<file path="src/rtl/execute_pipe_if.sv">
// ---------------------------------------------------------------------------
// execute_pipe_if -- bundle of the EX-stage operand and result signals.
//
// Parameter:
//   N            datapath width in bits
//
// Modports:
//   master  drives operands, forwarding selects and out_ready; observes
//           in_ready, the registered _M results, out_valid and busy
//           (the decode/hazard side and the memory stage together).
//   slave   the execute_pipe block itself.
//
// Signals:
//   in_valid / in_ready            operand handshake
//   AluSrc[1:0], AluControl[3:0]   B-operand select and ALU operation
//   op_mul                         multiply request
//   PC_E, signImm_E, readData1_E,
//   readData2_E, readData3_E       stage operands (N bits each)
//   fwdA, fwdB [1:0]               forwarding selects
//   fwd_mem, fwd_wb                forwarded values (N bits each)
//   out_valid / out_ready          result handshake
//   PCBranch_M, PCAbsBranch_M,
//   aluResult_M, writeData_M       registered results (N bits each)
//   zero_M                         registered zero flag
//   busy                           multiply in progress
// ---------------------------------------------------------------------------
interface execute_pipe_if #(
    parameter int N = 64
);
    logic         in_valid;
    logic         in_ready;
    logic [1:0]   AluSrc;
    logic [3:0]   AluControl;
    logic         op_mul;
    logic [N-1:0] PC_E;
    logic [N-1:0] signImm_E;
    logic [N-1:0] readData1_E;
    logic [N-1:0] readData2_E;
    logic [N-1:0] readData3_E;
    logic [1:0]   fwdA;
    logic [1:0]   fwdB;
    logic [N-1:0] fwd_mem;
    logic [N-1:0] fwd_wb;
    logic         out_valid;
    logic         out_ready;
    logic [N-1:0] PCBranch_M;
    logic [N-1:0] PCAbsBranch_M;
    logic [N-1:0] aluResult_M;
    logic [N-1:0] writeData_M;
    logic         zero_M;
    logic         busy;

    modport master (
        output in_valid, AluSrc, AluControl, op_mul,
        output PC_E, signImm_E, readData1_E, readData2_E, readData3_E,
        output fwdA, fwdB, fwd_mem, fwd_wb, out_ready,
        input  in_ready, out_valid, PCBranch_M, PCAbsBranch_M,
        input  aluResult_M, writeData_M, zero_M, busy
    );

    modport slave (
        input  in_valid, AluSrc, AluControl, op_mul,
        input  PC_E, signImm_E, readData1_E, readData2_E, readData3_E,
        input  fwdA, fwdB, fwd_mem, fwd_wb, out_ready,
        output in_ready, out_valid, PCBranch_M, PCAbsBranch_M,
        output aluResult_M, writeData_M, zero_M, busy
    );
endinterface

</file>
<file path="src/rtl/execute_pipe.sv">
// ---------------------------------------------------------------------------
// execute_pipe -- EX stage of a pipelined core with an EX/MEM output register.
//
// Computes forwarded operands, the ALU result, the zero flag and the branch
// targets, and registers them behind a valid/ready handshake. Optionally
// contains an iterative shift-add multiplier (N cycles + 1 writeback cycle).
//
// Parameters:
//   N        datapath width in bits (N >= 8)
//   FWD_EN   1: forwarding muxes present; 0: fwdA/fwdB ignored (register file)
//
// Compile-time option:
//   EXECUTE_PIPE_MUL_EN   define to build the multiply FSM and datapath;
//                         when undefined op_mul is ignored and busy is 0.
//
// Ports:
//   clk     rising-edge clock
//   reset   asynchronous active-high reset
//   bus     execute_pipe_if.slave (operands, forwarding, results, handshake)
// ---------------------------------------------------------------------------
module execute_pipe #(
    parameter int N      = 64,
    parameter int FWD_EN = 1
) (
    input  logic          clk,
    input  logic          reset,
    execute_pipe_if.slave bus
);

    // -----------------------------------------------------------------------
    // Operand selection
    // -----------------------------------------------------------------------
    logic [N-1:0] op_a;       // forwarded A
    logic [N-1:0] op_b_pre;   // forwarded B before the AluSrc mux (store data)
    logic [N-1:0] op_b;       // ALU B input

    generate
        if (FWD_EN != 0) begin : g_fwd
            always_comb begin
                case (bus.fwdA)
                    2'b01:   op_a = bus.fwd_mem;
                    2'b10:   op_a = bus.fwd_wb;
                    default: op_a = bus.readData1_E;
                endcase
            end

            always_comb begin
                case (bus.fwdB)
                    2'b01:   op_b_pre = bus.fwd_mem;
                    2'b10:   op_b_pre = bus.fwd_wb;
                    default: op_b_pre = bus.readData2_E;
                endcase
            end
        end else begin : g_no_fwd
            logic unused_fwd;
            assign op_a       = bus.readData1_E;
            assign op_b_pre   = bus.readData2_E;
            assign unused_fwd = ^{bus.fwdA, bus.fwdB, bus.fwd_mem, bus.fwd_wb};
        end
    endgenerate

    always_comb begin
        case (bus.AluSrc)
            2'b00:   op_b = op_b_pre;
            2'b01:   op_b = bus.signImm_E;
            default: op_b = bus.readData3_E;
        endcase
    end

    // -----------------------------------------------------------------------
    // ALU
    // -----------------------------------------------------------------------
    logic [N-1:0] and_y;
    logic [N-1:0] or_y;
    logic [N-1:0] alu_y;
    logic [N-1:0] pc_branch;

    genvar gi;
    generate
        for (gi = 0; gi < N; gi++) begin : g_bitwise
            assign and_y[gi] = op_a[gi] & op_b[gi];
            assign or_y[gi]  = op_a[gi] | op_b[gi];
        end
    endgenerate

    always_comb begin
        alu_y = '0;
        case (bus.AluControl)
            4'b0000: alu_y = and_y;
            4'b0001: alu_y = or_y;
            4'b0010: alu_y = op_a + op_b;
            4'b0110: alu_y = op_a - op_b;
            4'b0111: alu_y = op_b;
            4'b1100: alu_y = ~or_y;
            default: alu_y = '0;
        endcase
    end

    assign pc_branch = bus.PC_E + (bus.signImm_E << 2);

    // -----------------------------------------------------------------------
    // Handshake
    // -----------------------------------------------------------------------
    logic         out_valid_reg;
    logic         busy_int;
    logic         in_ready_int;
    logic         transfer;
    logic         load_alu;     // single-cycle result loads the _M registers
    logic         load_mul;     // multiply result loads the _M registers
    logic [N-1:0] mul_result;
    logic [N-1:0] mul_pcb;
    logic [N-1:0] mul_pabs;
    logic [N-1:0] mul_wd;

    assign in_ready_int = !busy_int && (!out_valid_reg || bus.out_ready);
    assign transfer     = bus.in_valid && in_ready_int;

`ifdef EXECUTE_PIPE_MUL_EN
    // -----------------------------------------------------------------------
    // Multiply FSM: IDLE -> MUL (N shift-add steps) -> DONE (writeback)
    // -----------------------------------------------------------------------
    localparam int CW = $clog2(N);

    typedef enum logic [1:0] {
        IDLE = 2'd0,
        MUL  = 2'd1,
        DONE = 2'd2
    } state_t;

    state_t        state_reg;
    state_t        state_next;
    logic          mul_start;
    logic          mul_last;
    logic          done_load;
    logic [N-1:0]  mul_a_reg;
    logic [N-1:0]  mul_b_reg;
    logic [N-1:0]  mul_acc_reg;
    logic [N-1:0]  cap_pcb_reg;
    logic [N-1:0]  cap_pabs_reg;
    logic [N-1:0]  cap_wd_reg;
    logic [CW-1:0] count_reg;

    // A transfer can only complete in IDLE because busy blocks in_ready.
    assign mul_start = transfer && bus.op_mul;
    assign mul_last  = (count_reg == CW'(N - 1));

    always_ff @(posedge clk or posedge reset) begin
        if (reset) begin
            state_reg <= IDLE;
        end else begin
            state_reg <= state_next;
        end
    end

    always_comb begin
        state_next = state_reg;
        case (state_reg)
            IDLE:    if (mul_start) state_next = MUL;
            MUL:     if (mul_last) state_next = DONE;
            DONE:    if (!out_valid_reg || bus.out_ready) state_next = IDLE;
            default: state_next = IDLE;
        endcase
    end

    always_comb begin
        busy_int  = 1'b0;
        done_load = 1'b0;
        case (state_reg)
            MUL: begin
                busy_int = 1'b1;
            end
            DONE: begin
                busy_int  = 1'b1;
                done_load = !out_valid_reg || bus.out_ready;
            end
            default: begin
                busy_int  = 1'b0;
                done_load = 1'b0;
            end
        endcase
    end

    // Shift-add: A shifts left, B shifts right, add A when B's LSB is set.
    always_ff @(posedge clk or posedge reset) begin
        if (reset) begin
            mul_a_reg    <= '0;
            mul_b_reg    <= '0;
            mul_acc_reg  <= '0;
            count_reg    <= '0;
            cap_pcb_reg  <= '0;
            cap_pabs_reg <= '0;
            cap_wd_reg   <= '0;
        end else if (mul_start) begin
            mul_a_reg    <= op_a;
            mul_b_reg    <= op_b;
            mul_acc_reg  <= '0;
            count_reg    <= '0;
            cap_pcb_reg  <= pc_branch;
            cap_pabs_reg <= op_a;
            cap_wd_reg   <= op_b_pre;
        end else if (state_reg == MUL) begin
            if (mul_b_reg[0]) begin
                mul_acc_reg <= mul_acc_reg + mul_a_reg;
            end
            mul_a_reg <= mul_a_reg << 1;
            mul_b_reg <= mul_b_reg >> 1;
            count_reg <= count_reg + CW'(1);
        end
    end

    assign load_alu   = transfer && !bus.op_mul;
    assign load_mul   = done_load;
    assign mul_result = mul_acc_reg;
    assign mul_pcb    = cap_pcb_reg;
    assign mul_pabs   = cap_pabs_reg;
    assign mul_wd     = cap_wd_reg;
`else
    logic unused_op_mul;

    assign unused_op_mul = bus.op_mul;
    assign busy_int      = 1'b0;
    assign load_alu      = transfer;
    assign load_mul      = 1'b0;
    assign mul_result    = '0;
    assign mul_pcb       = '0;
    assign mul_pabs      = '0;
    assign mul_wd        = '0;
`endif

    // -----------------------------------------------------------------------
    // EX/MEM output register
    // -----------------------------------------------------------------------
    logic [N-1:0] pcb_reg;
    logic [N-1:0] pabs_reg;
    logic [N-1:0] alu_result_reg;
    logic [N-1:0] write_data_reg;
    logic         zero_reg;

    // A load is only possible when the register is empty or draining, so the
    // outputs hold automatically while stalled.
    always_ff @(posedge clk or posedge reset) begin
        if (reset) begin
            pcb_reg        <= '0;
            pabs_reg       <= '0;
            alu_result_reg <= '0;
            write_data_reg <= '0;
            zero_reg       <= 1'b0;
            out_valid_reg  <= 1'b0;
        end else if (load_alu) begin
            pcb_reg        <= pc_branch;
            pabs_reg       <= op_a;
            alu_result_reg <= alu_y;
            write_data_reg <= op_b_pre;
            zero_reg       <= (alu_y == '0);
            out_valid_reg  <= 1'b1;
        end else if (load_mul) begin
            pcb_reg        <= mul_pcb;
            pabs_reg       <= mul_pabs;
            alu_result_reg <= mul_result;
            write_data_reg <= mul_wd;
            zero_reg       <= (mul_result == '0);
            out_valid_reg  <= 1'b1;
        end else if (bus.out_ready) begin
            out_valid_reg  <= 1'b0;
        end
    end

    assign bus.in_ready      = in_ready_int;
    assign bus.out_valid     = out_valid_reg;
    assign bus.busy          = busy_int;
    assign bus.PCBranch_M    = pcb_reg;
    assign bus.PCAbsBranch_M = pabs_reg;
    assign bus.aluResult_M   = alu_result_reg;
    assign bus.writeData_M   = write_data_reg;
    assign bus.zero_M        = zero_reg;

endmodule
</file>
<file path="src/flat_wrapper.sv">
// flat-port wrapper written by rule: the top's interface ports become plain ports
module execute_pipe_flat 
#(
    parameter int N      = 64,
    parameter int FWD_EN = 1
)
  (clk, reset, bus_in_valid, bus_AluSrc, bus_AluControl, bus_op_mul, bus_PC_E, bus_signImm_E, bus_readData1_E, bus_readData2_E, bus_readData3_E, bus_fwdA, bus_fwdB, bus_fwd_mem, bus_fwd_wb, bus_out_ready, bus_in_ready, bus_out_valid, bus_PCBranch_M, bus_PCAbsBranch_M, bus_aluResult_M, bus_writeData_M, bus_zero_M, bus_busy);
  execute_pipe_if #(.N(N)) bus_i ();
  input  logic clk;
  input  logic reset;
  input wire logic [$bits(bus_i.in_valid)-1:0] bus_in_valid;
  input wire logic [$bits(bus_i.AluSrc)-1:0] bus_AluSrc;
  input wire logic [$bits(bus_i.AluControl)-1:0] bus_AluControl;
  input wire logic [$bits(bus_i.op_mul)-1:0] bus_op_mul;
  input wire logic [$bits(bus_i.PC_E)-1:0] bus_PC_E;
  input wire logic [$bits(bus_i.signImm_E)-1:0] bus_signImm_E;
  input wire logic [$bits(bus_i.readData1_E)-1:0] bus_readData1_E;
  input wire logic [$bits(bus_i.readData2_E)-1:0] bus_readData2_E;
  input wire logic [$bits(bus_i.readData3_E)-1:0] bus_readData3_E;
  input wire logic [$bits(bus_i.fwdA)-1:0] bus_fwdA;
  input wire logic [$bits(bus_i.fwdB)-1:0] bus_fwdB;
  input wire logic [$bits(bus_i.fwd_mem)-1:0] bus_fwd_mem;
  input wire logic [$bits(bus_i.fwd_wb)-1:0] bus_fwd_wb;
  input wire logic [$bits(bus_i.out_ready)-1:0] bus_out_ready;
  output wire logic [$bits(bus_i.in_ready)-1:0] bus_in_ready;
  output wire logic [$bits(bus_i.out_valid)-1:0] bus_out_valid;
  output wire logic [$bits(bus_i.PCBranch_M)-1:0] bus_PCBranch_M;
  output wire logic [$bits(bus_i.PCAbsBranch_M)-1:0] bus_PCAbsBranch_M;
  output wire logic [$bits(bus_i.aluResult_M)-1:0] bus_aluResult_M;
  output wire logic [$bits(bus_i.writeData_M)-1:0] bus_writeData_M;
  output wire logic [$bits(bus_i.zero_M)-1:0] bus_zero_M;
  output wire logic [$bits(bus_i.busy)-1:0] bus_busy;
  assign bus_i.in_valid = bus_in_valid;
  assign bus_i.AluSrc = bus_AluSrc;
  assign bus_i.AluControl = bus_AluControl;
  assign bus_i.op_mul = bus_op_mul;
  assign bus_i.PC_E = bus_PC_E;
  assign bus_i.signImm_E = bus_signImm_E;
  assign bus_i.readData1_E = bus_readData1_E;
  assign bus_i.readData2_E = bus_readData2_E;
  assign bus_i.readData3_E = bus_readData3_E;
  assign bus_i.fwdA = bus_fwdA;
  assign bus_i.fwdB = bus_fwdB;
  assign bus_i.fwd_mem = bus_fwd_mem;
  assign bus_i.fwd_wb = bus_fwd_wb;
  assign bus_i.out_ready = bus_out_ready;
  assign bus_in_ready = bus_i.in_ready;
  assign bus_out_valid = bus_i.out_valid;
  assign bus_PCBranch_M = bus_i.PCBranch_M;
  assign bus_PCAbsBranch_M = bus_i.PCAbsBranch_M;
  assign bus_aluResult_M = bus_i.aluResult_M;
  assign bus_writeData_M = bus_i.writeData_M;
  assign bus_zero_M = bus_i.zero_M;
  assign bus_busy = bus_i.busy;
  execute_pipe #(.N(N), .FWD_EN(FWD_EN)) u_core (.clk(clk), .reset(reset), .bus(bus_i));
endmodule
</file>
<file path="config.mk">
export PLATFORM = ihp-sg13g2
export DESIGN_NAME = execute_pipe_flat
export DESIGN_NICKNAME = d
export VERILOG_FILES = /design/src/rtl/execute_pipe_if.sv /design/src/rtl/execute_pipe.sv /design/src/flat_wrapper.sv
export SDC_FILE = /design/constraint.sdc
export NUM_CORES = 1
export LEC_CHECK = 0
export BUFFER_PORTS_ARGS = -buffer_cell sg13g2_buf_2
export CORE_MARGIN = 25
export CORE_UTILIZATION = 50
export CTS_BUF_LIST = sg13g2_buf_4 sg13g2_buf_8
export DETAILED_ROUTE_END_ITERATION = 6
export PLACE_DENSITY = 0.75
export RECOVER_POWER = 100
export SLEW_MARGIN = 20
export SYNTH_ARGS = -nofsm -noshare
export SYNTH_HDL_FRONTEND = slang
export SYNTH_SLANG_ARGS = --single-unit
</file>
<file path="constraint.sdc">
create_clock -name clk -period 8.5 [get_ports clk]
set_input_delay 0.85 -clock clk [delete_from_list [all_inputs] [get_ports clk]]
set_output_delay 0.85 -clock clk [all_outputs]
set_load 0.1 [all_outputs]
</file>
==> impl_metrics.json, run 1 <==
{
  "status": "finished, final reports clean",
  "max_cap_violations": 0,
  "cts.path.max_buffers": 3,
  "dr.pass1.iters": 5,
  "tapCellCount": 0,
  "ctsHtreeMaxLevel": 3,
  "crit_start": "bus_fwdB[1]",
  "clock-sinks": 258,
  "leakagePower_uw": 3.13,
  "cpMostUsedCell": "buf_1",
  "min_path_cells": 2,
  "grtUsageTotal": 0.158,
  "wire_per_inst_um": 38.1,
  "ctsHoldBuffers": 0,
  "dp_cells": 4518,
  "ant_nets": 0,
  "place_congestion": 0.642,
  "power_uw": 4940,
  "end_kind": "flip-flop",
  "p_per_area_nw_per_um2": 88.9,
  "first_iter_violations": 2983,
  "min-delay-start": "u_core.bus.PCBranch_M[61]",
  "synthCells": 4022,
  "viasPerCell": 7.06,
  "whs_endpoint": "u_core.bus.PCBranch_M[61]",
  "fin_nets": 5026,
  "cts_inserted_buffers": 43,
  "finalCritPeriodShare": 0.853,
  "clockRootBuffer": "buf_8",
  "fin_area_um2": 55600,
  "worstSetupStartpointType": "input pin",
  "drive_gt1_frac": 0.122,
  "antenna_found_initial": 0,
  "slowest_stage": "nand4_1",
  "reg2regPathDepth": 19,
  "finalWirelength_um": 174000,
  "synth_area_um2": 51800,
  "regToRegSetupSlack_ns": 4.86,
  "cts.reportedPaths.clkPinSlew_ns": 0.03,
  "die_w_um": 372,
  "cpPeakStageDelay_ns": 0.64,
  "finalHoldViolations": 0,
  "grt_max_degree": 9,
  "vias": 32300,
  "synth.avg_cell_area_um2": 12.9,
  "min_path_type": "flip-flop to flip-flop",
  "setup_violations": 0,
  "placed_area_um2": 54900,
  "numPortBuffers": 720,
  "areaGrowthSynthToFinish_pct": 7.25,
  "grt_pass1_vias": 29400,
  "final_cell_mix": "596 x buf_1, 518 x o21ai_1, 492 x nand2_1, 457 x buf_2, 273 x mux2_1",
  "fill_cells": 6206,
  "design.die.area_um2": 138000,
  "drc_errors": 0,
  "finClkSkew_ns": 0.0156,
  "worstPathRequired_ns": 8.70,
  "ys_ff_latch": 258,
  "globalRouteOverflowTotal": 0,
  "rsz0062_at_grt": "false",
  "ys.flop_type": "dfrbpq_1",
  "seq_area_frac_synth": 0.244,
  "cp.arrival_ns": 7.45,
  "final_common_cell": "buf_1",
  "synth_cell_types": 45,
  "max-slew-margin-rel": 0.598,
  "worst_pin_slew_ns": 1.01,
  "stdcell_count": 4575,
  "drv_fanout": 0,
  "reg2reg_from": "u_core.bus.out_valid",
  "clk_latency_ns": 0.32,
  "die_y_um": 372,
  "grt_pass1_wl_um": 242000,
  "worstPathMaxFanout": 8,
  "timing.rr.end": "u_core.bus.zero_M",
  "diodes": 0,
  "cts_setup_buffers": 0,
  "layout_min_cycle_time_ns": 7.25,
  "syn_nets": 4485,
  "cts_tree": "built",
  "ctsResizeCount": 0,
  "max_freq_mhz": 138,
  "coreArea_um2": 102000,
  "synth_warnings": 1,
  "initial_utilization": 0.508,
  "crit_type": "input pin to flip-flop",
  "timing.final.max_slew_violations": 0,
  "ir_drop_v": 0.00225,
  "rows": 84,
  "setup_tns_ns": 0,
  "dp_hpwl_um": 151000,
  "io_pins": 723
}
layer usage:
layer | global-route usage | up-vias | wire, um
Metal4 | 0.0137 | 48 | 16900
Metal2 | 0.394 | 15200 | 82300
Metal1 | - | 15000 | -
Metal5 | 0 | - | 307
Metal3 | 0.240 | 2042 | 74600
final cells by class:
class | instances | area, um2 | area share
inverter | 123 | 671 | 0.0121
tie | 1 | 7.26 | 0.000131
clock inverter | 7 | 43.5 | 0.000784
clock buffer | 50 | 1180 | 0.0212
timing repair buffer | 1053 | 8470 | 0.152
multi-input combinational | 3083 | 32500 | 0.586
sequential | 258 | 12600 | 0.227
cells by family after synthesis:
group           count (synthesis)  synth area share
other cells                     1          0.000140
xor+xnor                      266            0.0745
compound gates               1090             0.214
flops                         258             0.244
buf+inv                       680             0.126
simple gates                 1440             0.240
mux                           287             0.101
worst max-delay path: cells and delay by family:
kind,cells,cell delay [ns]
buf+inv,5,0.98
compound gates,9,2.08
mux,2,0.45
simple gates,14,2.98
xor+xnor,1,0.10
cell usage after synthesis (26+ instances only):
| library cell | n | area (um2) |
|---|---|---|
| mux2_1 | 268 | 4860 |
| nor2_1 | 263 | 1910 |
| buf_2 | 67 | 608 |
| a22oi_1 | 122 | 1320 |
| a21oi_1 | 237 | 2150 |
| xnor2_1 | 186 | 2700 |
| buf_8 | 32 | 755 |
| nor4_1 | 29 | 316 |
| a221oi_1 | 105 | 1520 |
| a21o_1 | 100 | 1270 |
| nand4_1 | 46 | 501 |
| buf_4 | 32 | 464 |
| buf_1 | 401 | 2910 |
| and3_1 | 26 | 330 |
| nor3_1 | 71 | 644 |
| nor2b_1 | 28 | 254 |
| nand2b_1 | 93 | 844 |
| nand2_1 | 491 | 3560 |
| or2_1 | 40 | 363 |
| nand3_1 | 112 | 1020 |
| dfrbpq_1 | 258 | 12600 |
| and2_1 | 158 | 1430 |
| xor2_1 | 80 | 1160 |
| o21ai_1 | 518 | 4700 |
| inv_1 | 122 | 664 |
worst max-delay path by stage:
stage	end	cells after the start
after floorplan	u_core.bus.PCAbsBranch_M[0]	1
after CTS	u_core.bus.zero_M	31
final	u_core.bus.zero_M	31
after global routing	u_core.bus.zero_M	31
after detailed placement	u_core.bus.zero_M	31
after global placement	u_core.bus.zero_M	31
report_power, final:
part           switching, uW  total, uW  internal (uW)
logic                   1600       2160            557
clock network            350        788            436
registers               73.9       1990           1920
total                   2020       4940           2910
metrics by stage:
| step | hold slack, ns | setup slack [ns] | util |
|---|---|---|---|
| global placement | 0.270 | 1.53 | 0.538 |
| floorplan | 0.531 | 3.08 | - |
| detailed placement | 0.275 | 1.36 | 0.538 |
| finish | 0.279 | 1.25 | 0.545 |
| global route | 0.293 | 0.868 | 0.545 |
| CTS | 0.284 | 1.70 | 0.550 |
(Power assumes the default switching activity.)
==> run 2, diff against run 1 <==
--- a/config.mk
+++ b/config.mk
@@ -6,12 +6,14 @@
 export NUM_CORES = 1
 export LEC_CHECK = 0
 export BUFFER_PORTS_ARGS = -buffer_cell sg13g2_buf_2
+export CORE_ASPECT_RATIO = 1.5
 export CORE_MARGIN = 25
 export CORE_UTILIZATION = 50
 export CTS_BUF_LIST = sg13g2_buf_4 sg13g2_buf_8
 export DETAILED_ROUTE_END_ITERATION = 6
 export PLACE_DENSITY = 0.75
 export RECOVER_POWER = 100
+export SETUP_SLACK_MARGIN = 0.5
 export SLEW_MARGIN = 20
 export SYNTH_ARGS = -nofsm -noshare
 export SYNTH_HDL_FRONTEND = slang
==> run 2 against run 1 <==
  * Die area increased by 0.48%
  * Power about the same
  * Cell count about the same
  * Sequential share of layout area about the same
  * Largest cell class unchanged
==> impl_metrics.json, run 2 (synthesized netlist as in run 1, its figures left out) <==
{
  "intPower_uw": 2900,
  "diodes": 0,
  "setup_violations": 0,
  "drive_gt1_frac": 0.122,
  "max_freq_mhz": 138,
  "io_pins": 723,
  "fill_cells": 6209,
  "final_cell_mix": "600 x buf_1, 518 x o21ai_1, 492 x nand2_1, 456 x buf_2, 269 x mux2_1",
  "first_iter_violations": 3806,
  "power.switching_uw": 2040,
  "fin_nets": 5028,
  "globalRouteOverflowTotal": 0,
  "cts_setup_buffers": 0,
  "worstPathRequired_ns": 8.70,
  "switching_share": 0.412,
  "max-slew-margin-rel": 0.617,
  "ctsHoldBuffers": 0,
  "clockRootBuffer": "buf_8",
  "die_w_um": 313,
  "final_common_cell": "buf_1",
  "leakagePower_uw": 3.14,
  "finalWirelength_um": 179000,
  "layout_min_cycle_time_ns": 7.25,
  "dr_wl_metal4_um": 22000,
  "ir_drop_v": 0.00280,
  "ctsHtreeMaxLevel": 3,
  "pwr-share-clk": 0.156,
  "grt_pass1_wl_um": 245000,
  "coreArea_um2": 102000,
  "areaGrowthSynthToFinish_pct": 7.18,
  "drv_fanout": 0,
  "cts_tree": "built",
  "p_seq_frac": 0.402,
  "initial_utilization": 0.508,
  "cts.reportedPaths.clkPinSlew_ns": 0.04,
  "rows": 103,
  "setup_tns_ns": 0,
  "antenna_found_initial": 0,
  "cts.path.max_buffers": 3,
  "status": "finished, final reports clean",
  "place_congestion": 0.671,
  "timing.final.max_slew_violations": 0,
  "cpPeakStageDelay_ns": 0.54,
  "cp.arrival_ns": 7.45,
  "tapCellCount": 0,
  "final_util": 0.544,
  "worst_pin_slew_ns": 0.960,
  "dr.pass1.iters": 5,
  "max_cap_violations": 0,
  "wire_per_inst_um": 39.0,
  "finalCritPeriodShare": 0.852,
  "min_path_type": "flip-flop to flip-flop",
  "finClkSkew_ns": 0.00795,
  "dp_hpwl_um": 156000,
  "drc_errors": 0,
  "design.die.area_um2": 139000,
  "ant_nets": 0,
  "grt_pass1_vias": 28900,
  "p_per_area_nw_per_um2": 89.0,
  "crit_type": "input pin to flip-flop",
  "routed-wl-metal3_um": 74600,
  "ctsResizeCount": 0,
  "drt-metal2-wl_um": 81600,
  "numPortBuffers": 720,
  "slowest_stage": "a221oi_1",
  "viasPerCell": 7.09,
  "worstSetupStartpointType": "input pin",
  "rsz0062_at_grt": "false",
  "clk_latency_ns": 0.32,
  "power_frac_comb": 0.442,
  "clock-sinks": 258,
  "cts_inserted_buffers": 42,
  "grtUsageTotal": 0.162,
  "vias": 32400,
  "worstPathMaxFanout": 8,
  "end_kind": "flip-flop",
  "dp_cells": 4521,
  "grt_max_degree": 9,
  "stdcell_count": 4572,
  "cpMostUsedCell": "buf_1",
  "die_y_um": 444,
  "finalHoldViolations": 0
}
## run 2: metrics by stage
step	hold slack, ns	total power [uW]	worst slack, ns	instance area [um2]
global route	0.297	5130	0.895	55500
global placement	0.270	4200	1.45	54900
finish	0.280	4940	1.25	55500
CTS	0.284	4980	1.79	56100
detailed placement	0.275	4220	1.40	54900
floorplan	0.531	3720	3.08	51800
## run 2: critical path, delay by kind of cell
kind                      cells  cell delay (ns)
AOI/OAI and AO/OA             4             1.05
xor gates and xnor gates      3             0.54
buffers and inverters         6             1.33
muxes                         2             0.43
and+or+nand+nor              16             3.23
## run 2: area by class of cell
| class | count | area (um2) | share of cell area |
|---|---|---|---|
| flip-flops and latches | 258 | 12600 | 0.228 |
| repair buffers | 1056 | 8490 | 0.153 |
| tie cells | 1 | 7.26 | 0.000131 |
| inverters | 123 | 671 | 0.0121 |
| multi-input cells | 3083 | 32500 | 0.586 |
| clock buffers | 49 | 1160 | 0.0208 |
| clock inverters | 2 | 18.1 | 0.000327 |
## run 2: routing by layer
metal / GRT usage / share of wire
Metal4: 0.0312 / 0.12
Metal3: 0.235 / 0.42
Metal2: 0.400 / 0.46
Metal5: 0 / 0.0021
## run 2: power by group through the flow
stage                     registers (uW)  clock network, uW  logic (uW)
after floorplan                     2780                  0         942
after global placement              2000                  0        2200
after detailed placement            2000                  0        2220
after CTS                           1990                772        2220
after global routing                2000                822        2310
final                               1990                770        2180
## run 2: path summary, 6_finish.rpt
path                            slack, ns                           to                      start  cells after the start
worst max-delay path                 1.25            u_core.bus.zero_M                bus_fwdB[1]                     31
worst min-delay path                 0.28    u_core.bus.PCBranch_M[32]  u_core.bus.PCBranch_M[32]                      2
worst max register to register       4.84            u_core.bus.zero_M       u_core.bus.out_valid                     19
worst min register to register       0.28    u_core.bus.PCBranch_M[32]  u_core.bus.PCBranch_M[32]                      2
max in group asynchronous            5.70  u_core.bus.PCAbsBranch_M[6]                      reset                     10
min in group asynchronous            0.82    u_core.bus.PCBranch_M[49]                      reset                      2
